The PDK used here is IHP SG13G2 with a modified .lib file: the timing, capacitance and power values were changed, while the .lef, .gds and wire RC files are unchanged. All results below are for the modified .lib, and differ from what the original PDK gives.

[config.mk]
export PLATFORM = ihp-sg13g2
export DESIGN_NAME = dmem_dump_reader
export DESIGN_NICKNAME = d
export VERILOG_FILES = /design/src/rtl/dmem_dump_reader.sv
export SDC_FILE = /design/constraint.sdc
export NUM_CORES = 1
export LEC_CHECK = 0
export BUFFER_PORTS_ARGS = -buffer_cell sg13g2_buf_2
export CORE_AREA = 18 18 161 164
export CTS_BUF_LIST = sg13g2_buf_4 sg13g2_buf_8
export DETAILED_ROUTE_END_ITERATION = 10
export DIE_AREA = 0 0 179 182
export LIB_FILES = /design/modified/sg13g2_stdcell_typ_1p20V_25C.lib
export PLACE_DENSITY = 0.79
export SYNTH_ARGS = -nofsm -noshare
export SYNTH_HDL_FRONTEND = slang
export SYNTH_SLANG_ARGS = --single-unit
[constraint.sdc]
create_clock -name clk -period 3.1 [get_ports clk]
set_clock_uncertainty 0.05 [all_clocks]
set_input_delay 0.465 -clock clk [delete_from_list [all_inputs] [get_ports clk]]
set_output_delay 0.465 -clock clk [all_outputs]
set_load 0.02 [all_outputs]
[src/rtl/dmem_dump_reader.sv]
`default_nettype none
// ============================================================================
//  Module   : dmem_dump_reader
//  Brief    : Sweeps DEPTH words of the data memory after a program run,
//             streams each word over a valid/ready channel and keeps a
//             running 32-bit wrapping checksum of the accepted words.
//  Revision : 1.0 - initial release
// ============================================================================
module dmem_dump_reader #(
   parameter int unsigned DEPTH     = 64,
   parameter logic [31:0] BASE_ADDR = 32'h0
) (
   input  logic        clk,
   input  logic        reset,
   input  logic        start,
   output logic        mem_sel,
   output logic [31:0] mem_addr,
   input  logic [31:0] mem_rd,
   output logic        out_valid,
   input  logic        out_ready,
   output logic [31:0] out_addr,
   output logic [31:0] out_data,
   output logic        out_last,
   output logic        busy,
   output logic        done,
   output logic [31:0] checksum
);

   // Index width; a one-word dump still needs a 1-bit index.
   localparam int unsigned IW = (DEPTH > 1) ? $clog2(DEPTH) : 1;
   localparam logic [IW-1:0] c_LAST_IDX = IW'(DEPTH - 1);

   localparam logic [1:0] c_S_IDLE = 2'd0;
   localparam logic [1:0] c_S_READ = 2'd1;
   localparam logic [1:0] c_S_SEND = 2'd2;
   localparam logic [1:0] c_S_DONE = 2'd3;

   logic [1:0]    state_q, state_d;
   logic [IW-1:0] idx_q, idx_d;
   logic          out_valid_q, out_valid_d;
   logic [31:0]   out_addr_q, out_addr_d;
   logic [31:0]   out_data_q, out_data_d;
   logic          out_last_q, out_last_d;
   logic [31:0]   checksum_q, checksum_d;

   logic          w_hs;
   logic [31:0]   w_word_addr;

   assign w_hs        = out_valid_q & out_ready;
   assign w_word_addr = BASE_ADDR + {{(30 - IW){1'b0}}, idx_q, 2'b00};

   // State register.
   always_ff @(posedge clk) begin
      if (reset) begin
         state_q <= c_S_IDLE;
      end else begin
         state_q <= state_d;
      end
   end

   // Next-state logic; start only matters while idle.
   always_comb begin
      state_d = state_q;
      case (state_q)
         c_S_IDLE: if (start) state_d = c_S_READ;
         c_S_READ: state_d = c_S_SEND;
         c_S_SEND: if (w_hs) state_d = out_last_q ? c_S_DONE : c_S_READ;
         c_S_DONE: state_d = c_S_IDLE;
         default:  state_d = c_S_IDLE;
      endcase
   end

   // Outputs decoded from state; the memory address is forced to 0 when idle.
   always_comb begin
      busy     = (state_q == c_S_READ) || (state_q == c_S_SEND);
      mem_sel  = busy;
      done     = (state_q == c_S_DONE);
      mem_addr = busy ? w_word_addr : 32'h0;
   end

   // Datapath next-state: capture in READ, hold through SEND until accepted.
   always_comb begin
      idx_d       = idx_q;
      out_valid_d = out_valid_q;
      out_addr_d  = out_addr_q;
      out_data_d  = out_data_q;
      out_last_d  = out_last_q;
      checksum_d  = checksum_q;
      case (state_q)
         c_S_IDLE: begin
            if (start) begin
               idx_d      = '0;
               checksum_d = 32'h0;
            end
         end
         c_S_READ: begin
            out_data_d  = mem_rd;
            out_addr_d  = w_word_addr;
            out_last_d  = (idx_q == c_LAST_IDX);
            out_valid_d = 1'b1;
         end
         c_S_SEND: begin
            if (w_hs) begin
               checksum_d  = checksum_q + out_data_q;
               out_valid_d = 1'b0;
               // The last index never increments, so the index cannot wrap.
               if (!out_last_q) idx_d = idx_q + 1'b1;
            end
         end
         default: ;
      endcase
   end

   // Datapath registers.
   always_ff @(posedge clk) begin
      if (reset) begin
         idx_q       <= '0;
         out_valid_q <= 1'b0;
         out_addr_q  <= 32'h0;
         out_data_q  <= 32'h0;
         out_last_q  <= 1'b0;
         checksum_q  <= 32'h0;
      end else begin
         idx_q       <= idx_d;
         out_valid_q <= out_valid_d;
         out_addr_q  <= out_addr_d;
         out_data_q  <= out_data_d;
         out_last_q  <= out_last_d;
         checksum_q  <= checksum_d;
      end
   end

   assign out_valid = out_valid_q;
   assign out_addr  = out_addr_q;
   assign out_data  = out_data_q;
   assign out_last  = out_last_q;
   assign checksum  = checksum_q;

endmodule
`default_nettype wire

[ihp-sg13g2_excerpts/config.mk]
# From ihp-sg13g2/config.mk (excerpt)
# A value set with ?= is a default, which the design's own settings replace.
export DONT_USE_CELLS += \
sg13g2_lgcp_1 \
sg13g2_sighold \
sg13g2_slgcp_1 \
sg13g2_dfrbp_2
export CORE_MARGIN ?= 17.5
export PLACE_DENSITY ?= 0.65
export MIN_ROUTING_LAYER    ?= Metal2
export MAX_ROUTING_LAYER    ?= Metal5
[ihp-sg13g2_excerpts/tech.lef]
# From ihp-sg13g2/lef/sg13g2_tech.lef (excerpt)
LAYER Metal2
  TYPE ROUTING ;
  DIRECTION VERTICAL ;
  PITCH 0.48 ;
  WIDTH 0.20 ;
END Metal2
LAYER Metal3
  TYPE ROUTING ;
  DIRECTION HORIZONTAL ;
  PITCH 0.42 ;
  WIDTH 0.20 ;
END Metal3
LAYER Metal4
  TYPE ROUTING ;
  DIRECTION VERTICAL ;
  PITCH 0.48 ;
  WIDTH 0.20 ;
END Metal4
LAYER Metal5
  TYPE ROUTING ;
  DIRECTION HORIZONTAL ;
  PITCH 0.42 ;
  WIDTH 0.20 ;
END Metal5
# From ihp-sg13g2/lef/sg13g2_stdcell.lef (excerpt)
SITE CoreSite
  CLASS CORE ;
  SIZE 0.48 BY 3.78 ;
END CoreSite
[ihp-sg13g2_excerpts/setRC.tcl]
# From ihp-sg13g2/setRC.tcl (excerpt)
# kohm/um and pF/um, for estimates until the routed wires are extracted.
set_layer_rc -layer Metal2 -resistance 2.53519E-03 -capacitance 1.69121E-04
set_layer_rc -layer Metal3 -resistance 1.54329E-03 -capacitance 1.82832E-04
set_layer_rc -layer Metal4 -resistance 6.31424E-04 -capacitance 1.66454E-04
set_layer_rc -layer Metal5 -resistance 6.84051E-04 -capacitance 8.57431E-05
set_wire_rc -signal -resistance 2.07259E-03 -capacitance 1.73072E-04
set_wire_rc -clock -resistance 2.48603E-03 -capacitance 1.44812E-04
[ihp-sg13g2_excerpts/modified/cells.lib]
/* modified .lib (not the original values) */
/* An excerpt, not the whole library; the values are the modified ones that the flow read. Cells:
   for some kinds of gate, the type with the most instances after synthesis of run 1. Some cells of
   the worst setup path after synthesis of run 1 are included. Delay tables are given for some arcs
   of that path, cut to the rows and columns near its slews and loads. Of an arc's conditions, only
   those that set its delay on the path are kept. The other tables are samples, cut to their first
   index points. Other cells, attributes and tables are omitted. */
/* /design/modified/sg13g2_stdcell_typ_1p20V_25C.lib (modified) */
library (sg13g2_stdcell_typ_1p20V_25C) {
  delay_model : table_lookup;
  capacitive_load_unit (1,pf);
  leakage_power_unit : "1pW";
  time_unit : "1ns";
  voltage_unit : "1V";
  nom_voltage : 1.2;
  power_lut_template (POWER_7x7ds1) {
    variable_1 : input_transition_time;
    variable_2 : total_output_net_capacitance;
  }
  lu_table_template (TIMING_DELAY_7x7ds1) {
    variable_1 : input_net_transition;
    variable_2 : total_output_net_capacitance;
  }
  power_lut_template (passive_POWER_7x1ds1) {
    variable_1 : input_transition_time;
  }
  cell (sg13g2_a21oi_1) {
    area : 9.072;
    cell_leakage_power : 105.319;
    pin (Y) {
      direction : "output";
      function : "!((A1*A2)+B1)";
    }
    pin (A1) {
      direction : "input";
      capacitance : 0.00265225;
    }
    pin (A2) {
      direction : "input";
      capacitance : 0.00268355;
    }
    pin (B1) {
      direction : "input";
      capacitance : 0.0025329;
    }
  }
  cell (sg13g2_a221oi_1) {
    area : 14.5152;
    pin (Y) {
      direction : "output";
      function : "!((A1*A2)+(B1*B2)+C1)";
      timing () {
        related_pin : "A2";
        timing_sense : negative_unate;
        timing_type : combinational;
        when : "(A1 * B1 * !B2 * !C1)";
        cell_rise (TIMING_DELAY_7x7ds1) {
          index_1 ("0.0186, 0.0966");
          index_2 ("0.001, 0.0234, 0.039");
          values ( \
            "0.125738, 0.337376, 0.48284", \
            "0.157821, 0.370791, 0.516474" \
          );
        }
      }
    }
    pin (A1) {
      direction : "input";
      capacitance : 0.00261056;
    }
    pin (A2) {
      direction : "input";
      capacitance : 0.00264217;
    }
    pin (B1) {
      direction : "input";
      capacitance : 0.00257359;
    }
    pin (B2) {
      direction : "input";
      capacitance : 0.00265812;
    }
    pin (C1) {
      direction : "input";
      capacitance : 0.00251319;
    }
  }
  cell (sg13g2_and2_1) {
    area : 9.072;
    cell_leakage_power : 130.73;
    pin (X) {
      direction : "output";
      function : "(A*B)";
      timing () {
        related_pin : "A";
        timing_sense : positive_unate;
        timing_type : combinational;
        cell_rise (TIMING_DELAY_7x7ds1) {
          index_1 ("0.0186, 0.0966, 0.174");
          index_2 ("0.001, 0.0234");
          values ( \
            "0.051712, 0.105364", \
            "0.07682, 0.131231", \
            "0.0932966, 0.148352" \
          );
        }
      }
    }
    pin (A) {
      direction : "input";
      capacitance : 0.00244086;
    }
    pin (B) {
      direction : "input";
      capacitance : 0.00243468;
    }
  }
  cell (sg13g2_buf_1) {
    area : 7.2576;
    cell_leakage_power : 137.896;
    pin (X) {
      direction : "output";
      function : "A";
      timing () {
        related_pin : "A";
        timing_sense : positive_unate;
        timing_type : combinational;
        cell_fall (TIMING_DELAY_7x7ds1) {
          index_1 ("0.0966, 0.174");
          index_2 ("0.001, 0.0234");
          values ( \
            "0.0812072, 0.135029", \
            "0.10015, 0.155291" \
          );
        }
      }
      internal_power () {
        related_pin : "A";
        rise_power (POWER_7x7ds1) {
          index_1 ("0.0186, 0.0966");
          index_2 ("0.001, 0.0234, 0.039");
          values ( \
            "0.00331436, 0.00355216, 0.00354606", \
            "0.00315697, 0.00335188, 0.00339643" \
          );
        }
      }
    }
    pin (A) {
      direction : "input";
      capacitance : 0.00242183;
    }
  }
  cell (sg13g2_dfrbpq_1) {
    area : 48.9888;
    cell_leakage_power : 653.46;
    pin (Q) {
      direction : "output";
      function : "IQ";
      timing () {
        related_pin : "CLK";
        timing_sense : non_unate;
        timing_type : rising_edge;
        cell_rise (TIMING_DELAY_7x7ds1) {
          index_1 ("0.0186, 0.0966");
          index_2 ("0.0234, 0.039");
          values ( \
            "0.217125, 0.259575", \
            "0.254508, 0.297071" \
          );
        }
      }
    }
    pin (CLK) {
      direction : "input";
      capacitance : 0.00229883;
      internal_power () {
        rise_power (passive_POWER_7x1ds1) {
          index_1 ("0.0186, 0.0966");
          values ( \
            "0.00784323, 0.00756895" \
          );
        }
      }
    }
    pin (D) {
      direction : "input";
      capacitance : 0.00117828;
    }
    pin (RESET_B) {
      direction : "input";
      capacitance : 0.00422193;
    }
    ff (IQ,IQN) {
      clear : "RESET_B'";
      clocked_on : "CLK";
      next_state : "D";
    }
  }
  cell (sg13g2_inv_1) {
    area : 5.4432;
    cell_leakage_power : 39.692;
    pin (Y) {
      direction : "output";
      function : "!(A)";
      timing () {
        related_pin : "A";
        timing_sense : negative_unate;
        timing_type : combinational;
        cell_rise (TIMING_DELAY_7x7ds1) {
          index_1 ("0.0186, 0.0966, 0.174");
          index_2 ("0.001, 0.0234");
          values ( \
            "0.0257059, 0.106121", \
            "0.0497917, 0.159224", \
            "0.0618241, 0.201288" \
          );
        }
      }
    }
    pin (A) {
      direction : "input";
      capacitance : 0.00318287;
    }
  }
  cell (sg13g2_mux2_1) {
    area : 18.144;
    cell_leakage_power : 194.608;
    pin (X) {
      direction : "output";
      function : "(!S*A0)+(S*A1)";
      timing () {
        related_pin : "A0";
        timing_sense : positive_unate;
        timing_type : combinational;
        cell_rise (TIMING_DELAY_7x7ds1) {
          index_1 ("0.0186, 0.0966, 0.174");
          index_2 ("0.001, 0.0234");
          values ( \
            "0.0793178, 0.150218", \
            "0.114972, 0.186207", \
            "0.139235, 0.211366" \
          );
        }
      }
    }
    pin (A0) {
      direction : "input";
      capacitance : 0.00286397;
    }
    pin (A1) {
      direction : "input";
      capacitance : 0.00297115;
    }
    pin (S) {
      direction : "input";
      capacitance : 0.00520182;
    }
  }
  cell (sg13g2_nand2_1) {
    area : 7.2576;
    cell_leakage_power : 109.682;
    pin (Y) {
      direction : "output";
      function : "!(A*B)";
      internal_power () {
        related_pin : "B";
        rise_power (POWER_7x7ds1) {
          index_1 ("0.0186, 0.0966");
          index_2 ("0.001, 0.0234");
          values ( \
            "0.0017647, 0.00189817", \
            "0.00162669, 0.00177502" \
          );
        }
      }
    }
    pin (A) {
      direction : "input";
      capacitance : 0.00349198;
    }
    pin (B) {
      direction : "input";
      capacitance : 0.00360353;
    }
  }
  cell (sg13g2_nand2b_1) {
    area : 9.072;
    pin (Y) {
      direction : "output";
      function : "!(!A_N*B)";
      timing () {
        related_pin : "A_N";
        timing_sense : positive_unate;
        timing_type : combinational;
        cell_fall (TIMING_DELAY_7x7ds1) {
          index_1 ("0.0186, 0.0966, 0.174");
          index_2 ("0.001, 0.0234");
          values ( \
            "0.0808189, 0.204705", \
            "0.122367, 0.247018", \
            "0.148144, 0.273178" \
          );
        }
      }
    }
    pin (A_N) {
      direction : "input";
      capacitance : 0.00271304;
    }
    pin (B) {
      direction : "input";
      capacitance : 0.0036607;
    }
  }
  cell (sg13g2_nor2_1) {
    area : 7.2576;
    cell_leakage_power : 103.654;
    pin (Y) {
      direction : "output";
      function : "!(A+B)";
      timing () {
        related_pin : "B";
        timing_sense : negative_unate;
        timing_type : combinational;
        cell_rise (TIMING_DELAY_7x7ds1) {
          index_1 ("0.0186, 0.0966, 0.174");
          index_2 ("0.001, 0.0234");
          values ( \
            "0.0382792, 0.181315", \
            "0.0629838, 0.219443", \
            "0.0763281, 0.255365" \
          );
        }
      }
    }
    pin (A) {
      direction : "input";
      capacitance : 0.00246295;
    }
    pin (B) {
      direction : "input";
      capacitance : 0.00236444;
    }
  }
  cell (sg13g2_o21ai_1) {
    area : 9.072;
    cell_leakage_power : 77.2504;
    pin (Y) {
      direction : "output";
      function : "!((A1+A2)*B1)";
      timing () {
        related_pin : "A2";
        timing_sense : negative_unate;
        timing_type : combinational;
        cell_fall (TIMING_DELAY_7x7ds1) {
          index_1 ("0.0186, 0.0966, 0.174");
          index_2 ("0.001, 0.0234");
          values ( \
            "0.0365698, 0.124316", \
            "0.058186, 0.156929", \
            "0.0700023, 0.183816" \
          );
        }
      }
    }
    pin (A1) {
      direction : "input";
      capacitance : 0.00357384;
    }
    pin (A2) {
      direction : "input";
      capacitance : 0.00354104;
    }
    pin (B1) {
      direction : "input";
      capacitance : 0.00340221;
    }
  }
  cell (sg13g2_or2_1) {
    area : 9.072;
    cell_leakage_power : 95.3628;
    pin (X) {
      direction : "output";
      function : "(A+B)";
      timing () {
        related_pin : "A";
        timing_sense : positive_unate;
        timing_type : combinational;
        cell_rise (TIMING_DELAY_7x7ds1) {
          index_1 ("0.0186, 0.0966");
          index_2 ("0.001, 0.0234");
          values ( \
            "0.0603124, 0.130905", \
            "0.100078, 0.17123" \
          );
        }
      }
    }
    pin (A) {
      direction : "input";
      capacitance : 0.00232062;
    }
    pin (B) {
      direction : "input";
      capacitance : 0.00215929;
    }
  }
  cell (sg13g2_tiehi) {
    area : 7.2576;
    cell_leakage_power : 42.3883;
    pin (L_HI) {
      direction : "output";
      function : "1";
    }
  }
  cell (sg13g2_xnor2_1) {
    area : 14.5152;
    cell_leakage_power : 140.232;
    pin (Y) {
      direction : "output";
      function : "!(A^B)";
    }
    pin (A) {
      direction : "input";
      capacitance : 0.00556557;
    }
    pin (B) {
      direction : "input";
      capacitance : 0.00503743;
    }
  }
  cell (sg13g2_xor2_1) {
    area : 14.5152;
    pin (X) {
      direction : "output";
      function : "(A^B)";
      timing () {
        related_pin : "B";
        timing_sense : positive_unate;
        timing_type : combinational;
        when : "!A";
        cell_fall (TIMING_DELAY_7x7ds1) {
          index_1 ("0.0186, 0.0966, 0.174");
          index_2 ("0.001, 0.0234");
          values ( \
            "0.109302, 0.191533", \
            "0.15144, 0.235621", \
            "0.180135, 0.266433" \
          );
        }
      }
    }
    pin (A) {
      direction : "input";
      capacitance : 0.00568782;
    }
    pin (B) {
      direction : "input";
      capacitance : 0.00508425;
    }
  }
}
# results with the modified .lib
---- Cells and area after synthesis of run 1, for the excerpt's cell types ----
instances and area
  cell type         count  area of all instances (sq um)
  nand2_1           115    834.6
  buf_1             103    747.5
  dfrbpq_1          80     3919.1
  a21oi_1           76     689.5
  nor2_1            66     479.0
  o21ai_1           56     508.0
  inv_1             31     168.7
  and2_1            26     235.9
  xnor2_1           22     319.3
  xor2_1            15     217.7
  a221oi_1          12     174.2
  nand2b_1          12     108.9
  or2_1             10     90.7
  mux2_1            2      36.3
  tiehi             1      7.3
  other types (16)  136    1479.8
  total             763    10016.5

---- Worst setup path after synthesis of run 1, arc by arc ----
No wires, ideal clock.
start of the path
  path type ............................... register to register
  launch clock arrival .................... 0.0000 ns
arcs
  cell type  pins    transitions  input transition (ns)  fanout  output load (pF)  cell delay (ns)
  dfrbpq_1   CLK->Q  rise->rise   0.0000                 2       0.0241            0.2102
  buf_4      A->X    rise->rise   0.1039                 8       0.0250            0.1286
  nand3_1    C->Y    rise->fall   0.0428                 1       0.0026            0.0967
  a221oi_1   B2->Y   fall->rise   0.0812                 1       0.0028            0.1560
  buf_2      A->X    rise->rise   0.1145                 4       0.0164            0.1170
  nand3_1    C->Y    rise->fall   0.0458                 1       0.0035            0.1047
  nand3_1    C->Y    fall->rise   0.0938                 4       0.0117            0.1261
  a221oi_1   B1->Y   rise->fall   0.1015                 1       0.0024            0.0902
  buf_1      A->X    fall->fall   0.1030                 5       0.0158            0.1184
  nor2_1     B->Y    fall->rise   0.0561                 2       0.0076            0.0945
  a221oi_1   C1->Y   rise->fall   0.0936                 3       0.0086            0.0782
  nor3_1     B->Y    fall->rise   0.1270                 2       0.0074            0.1748
  o21ai_1    A2->Y   rise->fall   0.1507                 1       0.0050            0.0860
  xor2_1     B->X    fall->fall   0.0549                 2       0.0061            0.1480
  nand2b_1   A_N->Y  fall->fall   0.0979                 1       0.0026            0.1317
  a221oi_1   A2->Y   fall->rise   0.0564                 1       0.0012            0.1429
end of the path
  data arrival time ....................... 2.0039 ns
  required time ........................... 2.9136 ns
  setup slack ............................. 0.9097 ns

# results with the modified .lib
==> reports/results.txt, run 1 <==
post-layout util -> 58.4%
WP data arrival -> 2.69 ns
largest cells by area after synthesis -> dfrbpq_1 39%, nand2_1 8.3%, buf_1 7.5%
Cell Pwr Density -> 143 mW/mm2
Design Power -> 1710 uW
drt via density -> 5.46
total track usage -> 9.00%
final hold vios -> 0
post-route insts no fill -> 968
CTS tree -> done
Crit Path Category -> register to register
Reg2Reg Depth -> 13
Worst path depth -> 13
DRC viols -> 0
hold-critical path depth -> 2
Fin Setup TNS -> 0 ns
global-route wire length before repair -> 34.2 mm
antenna cells -> 0
Syn. warnings -> 1
critical path cell sequence -> buf_1 > nand2_1 > a221oi_1 > nand3_1 > nand3_1 > a22oi_1 > o21ai_1 > o21ai_1 > nand4_1 > a22oi_1 > nor4_1 > o21ai_1 > a21oi_2
num ports -> 169
Distinct cells, synth -> 31
VDD IR-drop max -> 5.33 mV
Mapped Cells -> 763
CP required -> 3.15 ns
Horiz. Die Dim -> 179 um
critical path peak fanout -> 7
setup bufs post-CTS -> 0
layout net count -> 1006
RR Startpoint -> out_data[2]
Placed Instances -> 951
share of cells above drive strength 1 -> 13.9%
Critical-path top delay cell -> a221oi_1
port bufs -> 116
Hold-fix buffers, CTS -> 0
CTS root buffer -> buf_8
Initial Utilization -> 48.9%
hold path startpoint -> out_addr[6]
Worst-Skew Late Latency -> 0.22 ns
cell row count -> 38
vias in the first global route -> 5265
P&R area growth vs syn -> 19.4%
DRT Wirelength -> 21.8 mm
initial antenna violation count -> 0
Placer Congestion -> 0.539
Slew headroom -> 81.5%
sequential share of the synthesized area -> 39.1%
maximum buffer depth of the clock tree -> 2
buffer and inverter count on the worst path -> 1
DP Wirelength -> 17.5 mm
DIE HEIGHT -> 182 um
RSZ-0062 raised after global routing -> no
CTS Buf Count -> 17
Syn Area/Cell -> 13.1 um2
Max Clk Rate -> 378 MHz
Core ar. -> 0.0205 mm2
drt wl/cell -> 22.5 um
drt first pass iters -> 4
CP endpoint kind -> register
post-synthesis register bit count -> 80
Setup violations, final -> 0
max-fanout violation count -> 1
ANT nets after route -> 0
Slew @ Worst Pin -> 0.463 ns
number of H-tree levels -> 4
Crit Reg-Reg Endpoint -> checksum[31]
post_cts resized -> 0
Max-Cap Viols -> 0
via count -> 5281
n_taps -> 0
status -> complete, but fails checks
Final period util -> 85.3%
clock sinks -> 80
Hold EP -> out_addr[6]
top-area cell type share of the netlist area -> 39.1%
slowest stage delay, CP -> 0.35 ns
failing checks -> fanout limit
Reg2Reg Setup Slack -> 0.46 ns
pins over their slew limit -> 0
minimum clock period -> 2.64 ns
Remaining Overflow, GRT -> 0
largest net degree at the start of global routing -> 17
die area -> 0.0326 mm2
Hold/Removal Path Class -> register to register
clock transition at the registers of the reported paths -> 0.03 ns
Pleak -> 0.478 uW
Crit path top cell by count -> o21ai_1
1st-iter DRT viols -> 295
CP delay by family, top -> compound AO/OA/AOI/OAI gates
WHS -> 0.262 ns
Critical Path Source Type -> register
Post-Syn Area -> 0.0100 mm2
post-synth top area cell -> dfrbpq_1
==> cells by family (layout without fill, tap and decap cells) <==
group	count (synthesis)	count (layout)	synth area share, %
and+or+nand+nor	322	322	27.1
AOI/OAI and AO/OA	181	181	18.1
buffers and inverters	139	214	9.82
DFF	80	80	39.1
xor gates and xnor gates	37	37	5.36
other	2	132	0.145
muxes	2	2	0.362
==> stage by stage <==
step | worst slack (ns) | instance area [um2]
2_1_floorplan | 0.910 | 11000
3_3_place_gp | 0.587 | 11600
3_5_place_dp | 0.501 | 11600
4_1_cts | 0.487 | 12000
5_1_grt | 0.102 | 12000
6_report | 0.457 | 12000
==> worst register-to-register path, stage delays in order (launching register included) <==
cell,delay (ns)
dfrbpq_1,0.19
buf_1,0.14
nand2_1,0.10
a221oi_1,0.35
nand3_1,0.20
nand3_1,0.18
a22oi_1,0.18
o21ai_1,0.32
o21ai_1,0.16
nand4_1,0.17
a22oi_1,0.13
nor4_1,0.18
o21ai_1,0.09
a21oi_2,0.08
==> layout by cell type, fill, tap and decap left out <==
cell type,count
a21oi_1,76
buf_1,50
a22oi_1,20
or3_1,6
and3_1,7
buf_8,17
a221oi_1,12
or4_1,3
xor2_1,15
mux2_1,2
dfrbpq_1,80
tiehi,80
a21oi_2,2
tielo,52
nand3b_1,5
nand4_1,14
xnor2_1,22
o21ai_1,56
or2_1,10
nor2b_1,3
inv_1,31
nand3_1,29
a21o_1,15
and4_1,2
buf_2,116
nor3_1,20
nand2b_1,12
nor2_1,66
nor4_1,4
and2_1,26
nand2_1,115
==> sequential cells by signal, summed over array words and instances, names as in the netlist <==
| register | flops |
|---|---|
| state_q | 2 |
| out_addr | 6 |
| idx_q | 6 |
| out_valid | 1 |
| out_last | 1 |
| checksum | 32 |
| out_data | 32 |
==> where the power goes <==
group          internal (uW)  total, uW  switching, uW
logic                   40.7        185            144
registers               1020       1040           22.9
clock network            231        485            254
total                   1290       1710            421
==> cell usage after synthesis, drive strengths merged <==
cell,n
mux2,2
nor2b,3
inv,31
a21o,15
and3,7
tielo,1
o21ai,56
or3,6
nand2b,12
nand3,29
and2,26
and4,2
nor3,20
nand2,115
buf,108
a221oi,12
a21oi,78
a22oi,20
or2,10
nor2,66
nand3b,5
or4,3
tiehi,1
dfrbpq,80
xor2,15
nor4,4
nand4,14
xnor2,22
==> how the worst max path moves through the flow <==
stage | from | end
CTS | out_data[2] | checksum[20]
floorplan | out_data[0] | checksum[19]
global route | out_data[2] | checksum[19]
global placement | out_data[2] | checksum[20]
detailed placement | out_data[2] | checksum[20]
finish | out_data[2] | checksum[31]
==> area by class of cell <==
type	instances	area, um2
multi-input combinational	542	5100
inverter	31	169
clock buffer	17	401
fill	1175	8510
sequential	80	3920
timing repair buffer	166	1420
tie	132	958
==> per-layer routing <==
layer | GRT usage, % | vias up | part of all wire [%] | routed length (um)
Metal1 | - | 2859 | - | -
Metal2 | 22.6 | 2344 | 55 | 11900
Metal3 | 14.2 | 78 | 44 | 9490
Metal4 | 0 | 0 | 1.9 | 417
Metal5 | 0 | - | 0 | 0
(Power assumes the default switching activity.)
==> run 2, diff against run 1 <==
--- a/config.mk
+++ b/config.mk
@@ -6,12 +6,14 @@
 export NUM_CORES = 1
 export LEC_CHECK = 0
 export BUFFER_PORTS_ARGS = -buffer_cell sg13g2_buf_2
-export CORE_AREA = 18 18 161 164
+export CELL_PAD_IN_SITES_DETAIL_PLACEMENT = 0
+export CELL_PAD_IN_SITES_GLOBAL_PLACEMENT = 2
+export CORE_AREA = 18 18 186 189
 export CTS_BUF_LIST = sg13g2_buf_4 sg13g2_buf_8
 export DETAILED_ROUTE_END_ITERATION = 10
-export DIE_AREA = 0 0 179 182
+export DIE_AREA = 0 0 204 207
 export LIB_FILES = /design/modified/sg13g2_stdcell_typ_1p20V_25C.lib
-export PLACE_DENSITY = 0.79
+export PLACE_DENSITY = 0.92
 export SYNTH_ARGS = -nofsm -noshare
 export SYNTH_HDL_FRONTEND = slang
 export SYNTH_SLANG_ARGS = --single-unit
# results with the modified .lib
==> reports/results.txt, run 2 (synthesis results as in run 1) <==
CP required -> 3.14 ns (about the same)
num ports -> 169 (unchanged)
hold-critical path depth -> 2 (unchanged)
Pleak -> 0.835 uW (+75%)
clock sinks -> 80 (unchanged)
Worst-Skew Late Latency -> 0.22 ns (about the same)
critical path peak fanout -> 7 (unchanged)
port bufs -> 116 (unchanged)
Slew @ Worst Pin -> 0.449 ns (-0.0137 ns)
post-route insts no fill -> 972 (+0.41%)
drt first pass iters -> 4 (unchanged)
clock transition at the registers of the reported paths -> 0.03 ns (about the same)
DRC viols -> 0 (unchanged)
buffer and inverter count on the worst path -> 1 (unchanged)
total track usage -> 7.52% (-1.5 points)
Hold EP -> out_addr[4]
initial antenna violation count -> 0 (unchanged)
antenna cells -> 0 (unchanged)
Hold/Removal Path Class -> register to register
CP endpoint kind -> register
failing checks -> fanout limit
n_taps -> 0 (unchanged)
Fin Setup TNS -> 0 ns (unchanged)
share of cells above drive strength 1 -> 13.9% (-0.057 points)
setup bufs post-CTS -> 0 (unchanged)
commonest non-fill, non-tap cells in the layout -> 116 x buf_2, 115 x nand2_1, 80 x dfrbpq_1, 80 x tiehi, 76 x a21oi_1
via count -> 5318 (+0.70%)
RR Startpoint -> checksum[2]
P&R area growth vs syn -> 19.7%
cell row count -> 45 (+18%)
Max Clk Rate -> 367 MHz (-2.9%)
maximum buffer depth of the clock tree -> 2 (unchanged)
Setup violations, final -> 0 (unchanged)
Final period util -> 87.8% (+2.5 points)
Setup WS post-layout -> 0.378 ns (-0.0790 ns)
drt wl/cell -> 24.0 um (+6.7%)
largest net degree at the start of global routing -> 17 (unchanged)
most frequent standard cell in the layout excluding fill and tap cells -> buf_2
final hold vios -> 0 (unchanged)
CTS Buf Count -> 17 (unchanged)
layout net count -> 1010 (+0.40%)
pins over their slew limit -> 0 (unchanged)
post_cts resized -> 0 (unchanged)
Slew headroom -> 82.1% (+0.55 points)
WP data arrival -> 2.77 ns (+0.08 ns)
critical path cell sequence -> buf_1 > a21oi_1 > a221oi_1 > nand3_1 > nand3_1 > a221oi_1 > nor2_1 > a221oi_1 > nor3_1 > o21ai_1 > xor2_1 > nand4_1 > nand3_1
vias in the first global route -> 5459 (+3.7%)
Horiz. Die Dim -> 204 um (+14%)
Reg2Reg Setup Slack -> 0.38 ns (-0.08 ns)
Remaining Overflow, GRT -> 0 (unchanged)
Crit Path Category -> register to register
DP Wirelength -> 19.2 mm (+9.9%)
CP delay by family, top -> compound AO/OA/AOI/OAI gates
drt via density -> 5.47 (+0.29%)
status -> complete, but fails checks
RSZ-0062 raised after global routing -> no
DRT Wirelength -> 23.4 mm (+7.2%)
die area -> 0.0422 mm2 (+30%)
Core ar. -> 0.0285 mm2 (+39%)
Critical-path top delay cell -> a221oi_1
max-fanout violation count -> 1 (unchanged)
minimum clock period -> 2.72 ns (+0.0790 ns)
Placed Instances -> 955 (+0.42%)
1st-iter DRT viols -> 148 (-50%)
Critical Path Source Type -> register
ANT nets after route -> 0 (unchanged)
VDD IR-drop max -> 2.33 mV (-56%)
hold path startpoint -> out_addr[4]
DIE HEIGHT -> 207 um (+14%)
global-route wire length before repair -> 36.1 mm (+5.6%)
CTS tree -> done
Placer Congestion -> 0.540 (+0.13%)
Crit Reg-Reg Endpoint -> checksum[20]
Reg2Reg Depth -> 13 (unchanged)
Max-Cap Viols -> 0 (unchanged)
slowest stage delay, CP -> 0.46 ns (+0.11 ns)
CTS root buffer -> buf_8
Cell Pwr Density -> 143 mW/mm2 (+0.37%)
number of H-tree levels -> 4 (unchanged)
Initial Utilization -> 35.2% (-14 points)
Hold-fix buffers, CTS -> 0 (unchanged)
Place WS -> 0.453 ns (-0.0481 ns)
[run 2: changes by cell type in the layout (fill, tap and decap cells not counted), sizes merged]
cell / previous run / this run
buf: 183 / 187
[run 2: power by group]
group,total (uW),switching [uW],internal (uW)
Clock,493,261,231
Combinational,187,146,41.0
Sequential,1040,23.1,1010
[run 2: layer usage]
metal	track usage [%]	part of all wire [%]	routed length, um	vias to the layer above
Metal1	-	-	-	2878
Metal4	0.0646	0.90	211	4
Metal5	0	0.16	38	-
Metal2	18.0	53	12400	2382
Metal3	12.6	46	10800	54
[run 2: area by class of cell]
cell class / instances / area (um2)
multi-input combinational: 542 / 5100
timing repair buffer: 170 / 1440
clock buffer: 17 / 401
tie: 132 / 958
fill: 1870 / 16500
sequential: 80 / 3920
inverter: 31 / 169
[run 2: how the worst max path moves through the flow]
stage / start / to / slack (ns) / depth (start not counted)
after global placement: checksum[2] / checksum[20] / 0.53 / 13
final: checksum[2] / checksum[20] / 0.38 / 13
after CTS: out_data[2] / checksum[20] / 0.44 / 13
after detailed placement: out_data[2] / checksum[20] / 0.45 / 13
after global routing: checksum[2] / checksum[20] / 0.09 / 13
after floorplan: out_data[0] / checksum[19] / 0.91 / 15
[run 2: through the flow]
step	utilization (%)	instance area [um2]	hold slack (ns)	total power, uW
2_1_floorplan	-	11000	0.236	1180
3_5_place_dp	40.7	11600	0.257	1230
5_1_grt	42.1	12000	0.283	1810
6_report	42.1	12000	0.265	1720
4_1_cts	42.1	12000	0.266	1740
3_3_place_gp	40.7	11600	0.247	1230
[run 2: worst register-to-register path, stage by stage (launching register included)]
cell and delay (ns):
dfrbpq_1 0.19, buf_1 0.12, a21oi_1 0.11, a221oi_1 0.17
nand3_1 0.12, nand3_1 0.28, a221oi_1 0.46, nor2_1 0.15
a221oi_1 0.19, nor3_1 0.12, o21ai_1 0.16, xor2_1 0.21
nand4_1 0.18, nand3_1 0.08
==> run 3, diff against run 2 <==
--- a/config.mk
+++ b/config.mk
@@ -14,6 +14,7 @@
 export DIE_AREA = 0 0 204 207
 export LIB_FILES = /design/modified/sg13g2_stdcell_typ_1p20V_25C.lib
 export PLACE_DENSITY = 0.92
+export REMOVE_ABC_BUFFERS = 1
 export SYNTH_ARGS = -nofsm -noshare
 export SYNTH_HDL_FRONTEND = slang
 export SYNTH_SLANG_ARGS = --single-unit
# results with the modified .lib
==> reports/results.txt, run 3 (synthesis results as in run 1) <==
failing checks -> fanout limit
die area -> 0.0422 mm2 (unchanged)
post_cts resized -> 0 (unchanged)
Remaining Overflow, GRT -> 0 (unchanged)
antenna cells -> 0 (unchanged)
Worst-Skew Late Latency -> 0.23 ns (about the same)
clock transition at the registers of the reported paths -> 0.03 ns (about the same)
CTS root buffer -> buf_8
Cell Pwr Density -> 144 mW/mm2 (+0.76%)
clock sinks -> 80 (unchanged)
Initial Utilization -> 35.2% (unchanged)
Post-DP Area -> 0.0116 mm2 (-0.11%)
CP endpoint kind -> register
setup bufs post-CTS -> 0 (unchanged)
hold-critical path depth -> 2 (unchanged)
Place WS -> 0.438 ns (-0.0150 ns)
drt first pass iters -> 4 (unchanged)
Reg2Reg Setup Slack -> 0.44 ns (+0.06 ns)
Final period util -> 86.0% (-1.9 points)
share of cells above drive strength 1 -> 14.0% (+0.13 points)
commonest non-fill, non-tap cells in the layout -> 117 x buf_2, 115 x nand2_1, 80 x dfrbpq_1, 80 x tiehi, 76 x a21oi_1
most frequent standard cell in the layout excluding fill and tap cells -> buf_2
post-layout util -> 42.0% (-0.044 points)
Hold EP -> checksum[29]
num ports -> 169 (unchanged)
total track usage -> 7.60% (+0.084 points)
port bufs -> 116 (unchanged)
RSZ-0062 raised after global routing -> no
initial antenna violation count -> 0 (unchanged)
Pleak -> 0.835 uW (about the same)
maximum buffer depth of the clock tree -> 2 (unchanged)
hold path startpoint -> checksum[29]
drt via density -> 5.49 (+0.36%)
WP data arrival -> 2.72 ns (-0.05 ns)
layout net count -> 1008 (-0.20%)
Max-Cap Viols -> 0 (unchanged)
Horiz. Die Dim -> 204 um (unchanged)
design area -> 0.0120 mm2 (-0.11%)
Critical Path Source Type -> register
DRC viols -> 0 (unchanged)
cell row count -> 45 (unchanged)
DP Wirelength -> 19.0 mm (-0.80%)
Sequential Area -> 0.00392 mm2 (unchanged)
Crit Path Category -> register to register
minimum clock period -> 2.66 ns (-0.0574 ns)
DIE HEIGHT -> 207 um (unchanged)
max-fanout violation count -> 1 (unchanged)
Setup WS post-layout -> 0.435 ns (+0.0574 ns)
Slew @ Worst Pin -> 0.620 ns (+0.171 ns)
DRT Wirelength -> 23.8 mm (+1.7%)
CTS tree -> done
CP required -> 3.16 ns (+0.02 ns)
Setup violations, final -> 0 (unchanged)
fill count -> 1872 (+0.11%)
Reg2Reg Depth -> 13 (unchanged)
n_taps -> 0 (unchanged)
footprint of the multi-input gates -> 0.00510 mm2 (unchanged)
status -> complete, but fails checks
via count -> 5326 (+0.15%)
Placer Congestion -> 0.531 (-1.6%)
VDD IR-drop max -> 3.42 mV (+47%)
Hold-fix buffers, CTS -> 0 (unchanged)
CTS Buf Count -> 17 (unchanged)
1st-iter DRT viols -> 213 (+44%)
global-route wire length before repair -> 36.3 mm (+0.34%)
Core ar. -> 0.0285 mm2 (unchanged)
largest net degree at the start of global routing -> 17 (unchanged)
pins over their slew limit -> 0 (unchanged)
critical path peak fanout -> 5 (-2)
Crit Reg-Reg Endpoint -> checksum[20]
Hold/Removal Path Class -> register to register
number of H-tree levels -> 4 (unchanged)
P&R area growth vs syn -> 19.6%
drt wl/cell -> 24.5 um (+1.9%)
Slew headroom -> 75.3% (-6.8 points)
Fin Setup TNS -> 0 ns (unchanged)
ANT nets after route -> 0 (unchanged)
vias in the first global route -> 5497 (+0.70%)
final hold vios -> 0 (unchanged)
RR Startpoint -> out_data[0]
Max Clk Rate -> 375 MHz (+2.2%)
[run 3: cell count changes in the layout (fill, tap and decap cells not counted), sizes merged]
cell / before / now
buf: 187 / 185
[run 3: through the flow]
stage / cells / total power (uW) / hold slack (ns)
3_3_place_gp: 953 / 1230 / 0.246
5_1_grt: 970 / 1820 / 0.283
2_1_floorplan: 785 / 1160 / 0.234
3_5_place_dp: 953 / 1230 / 0.252
6_report: 970 / 1730 / 0.259
4_1_cts: 970 / 1750 / 0.261
[run 3: final cells by class]
| cell class | count | share of cell area (%) |
|---|---|---|
| Sequential cell | 80 | 32.7 |
| Tie cell | 132 | 8.00 |
| Multi-Input combinational cell | 542 | 42.6 |
| Timing Repair Buffer | 168 | 12.0 |
| Clock buffer | 17 | 3.35 |
| Inverter | 31 | 1.41 |
[run 3: worst max-delay path by stage]
stage | startpoint | to | slack (ns) | cells past startpoint
final | out_data[0] | checksum[20] | 0.44 | 13
after global routing | out_data[0] | checksum[30] | 0.11 | 13
after CTS | out_data[0] | checksum[20] | 0.43 | 13
after detailed placement | out_data[0] | checksum[20] | 0.44 | 13
after global placement | out_data[0] | checksum[20] | 0.48 | 13
after floorplan | state_q[1] | mem_addr[3] | 0.63 | 3
[run 3: critical path, cell delays in order (launching register included)]
cell and delay (ns):
dfrbpq_1 0.20, buf_1 0.11, a21oi_1 0.09, a221oi_1 0.17
nand3_1 0.12, nand3_1 0.24, a221oi_1 0.46, nor2_1 0.15
a221oi_1 0.18, nor3_1 0.12, o21ai_1 0.16, xor2_1 0.21
nand4_1 0.19, nand3_1 0.08
[run 3: routing by layer]
metal / global-route usage [%] / wire (um)
Metal5: 0 / 0
Metal2: 17.9 / 12200
Metal4: 0 / 390
Metal3: 13.0 / 11200
[run 3: where the power goes]
group / internal, uW / switching (uW)
sequential: 1010 / 23.7
combinational: 41.4 / 148
clock: 231 / 270
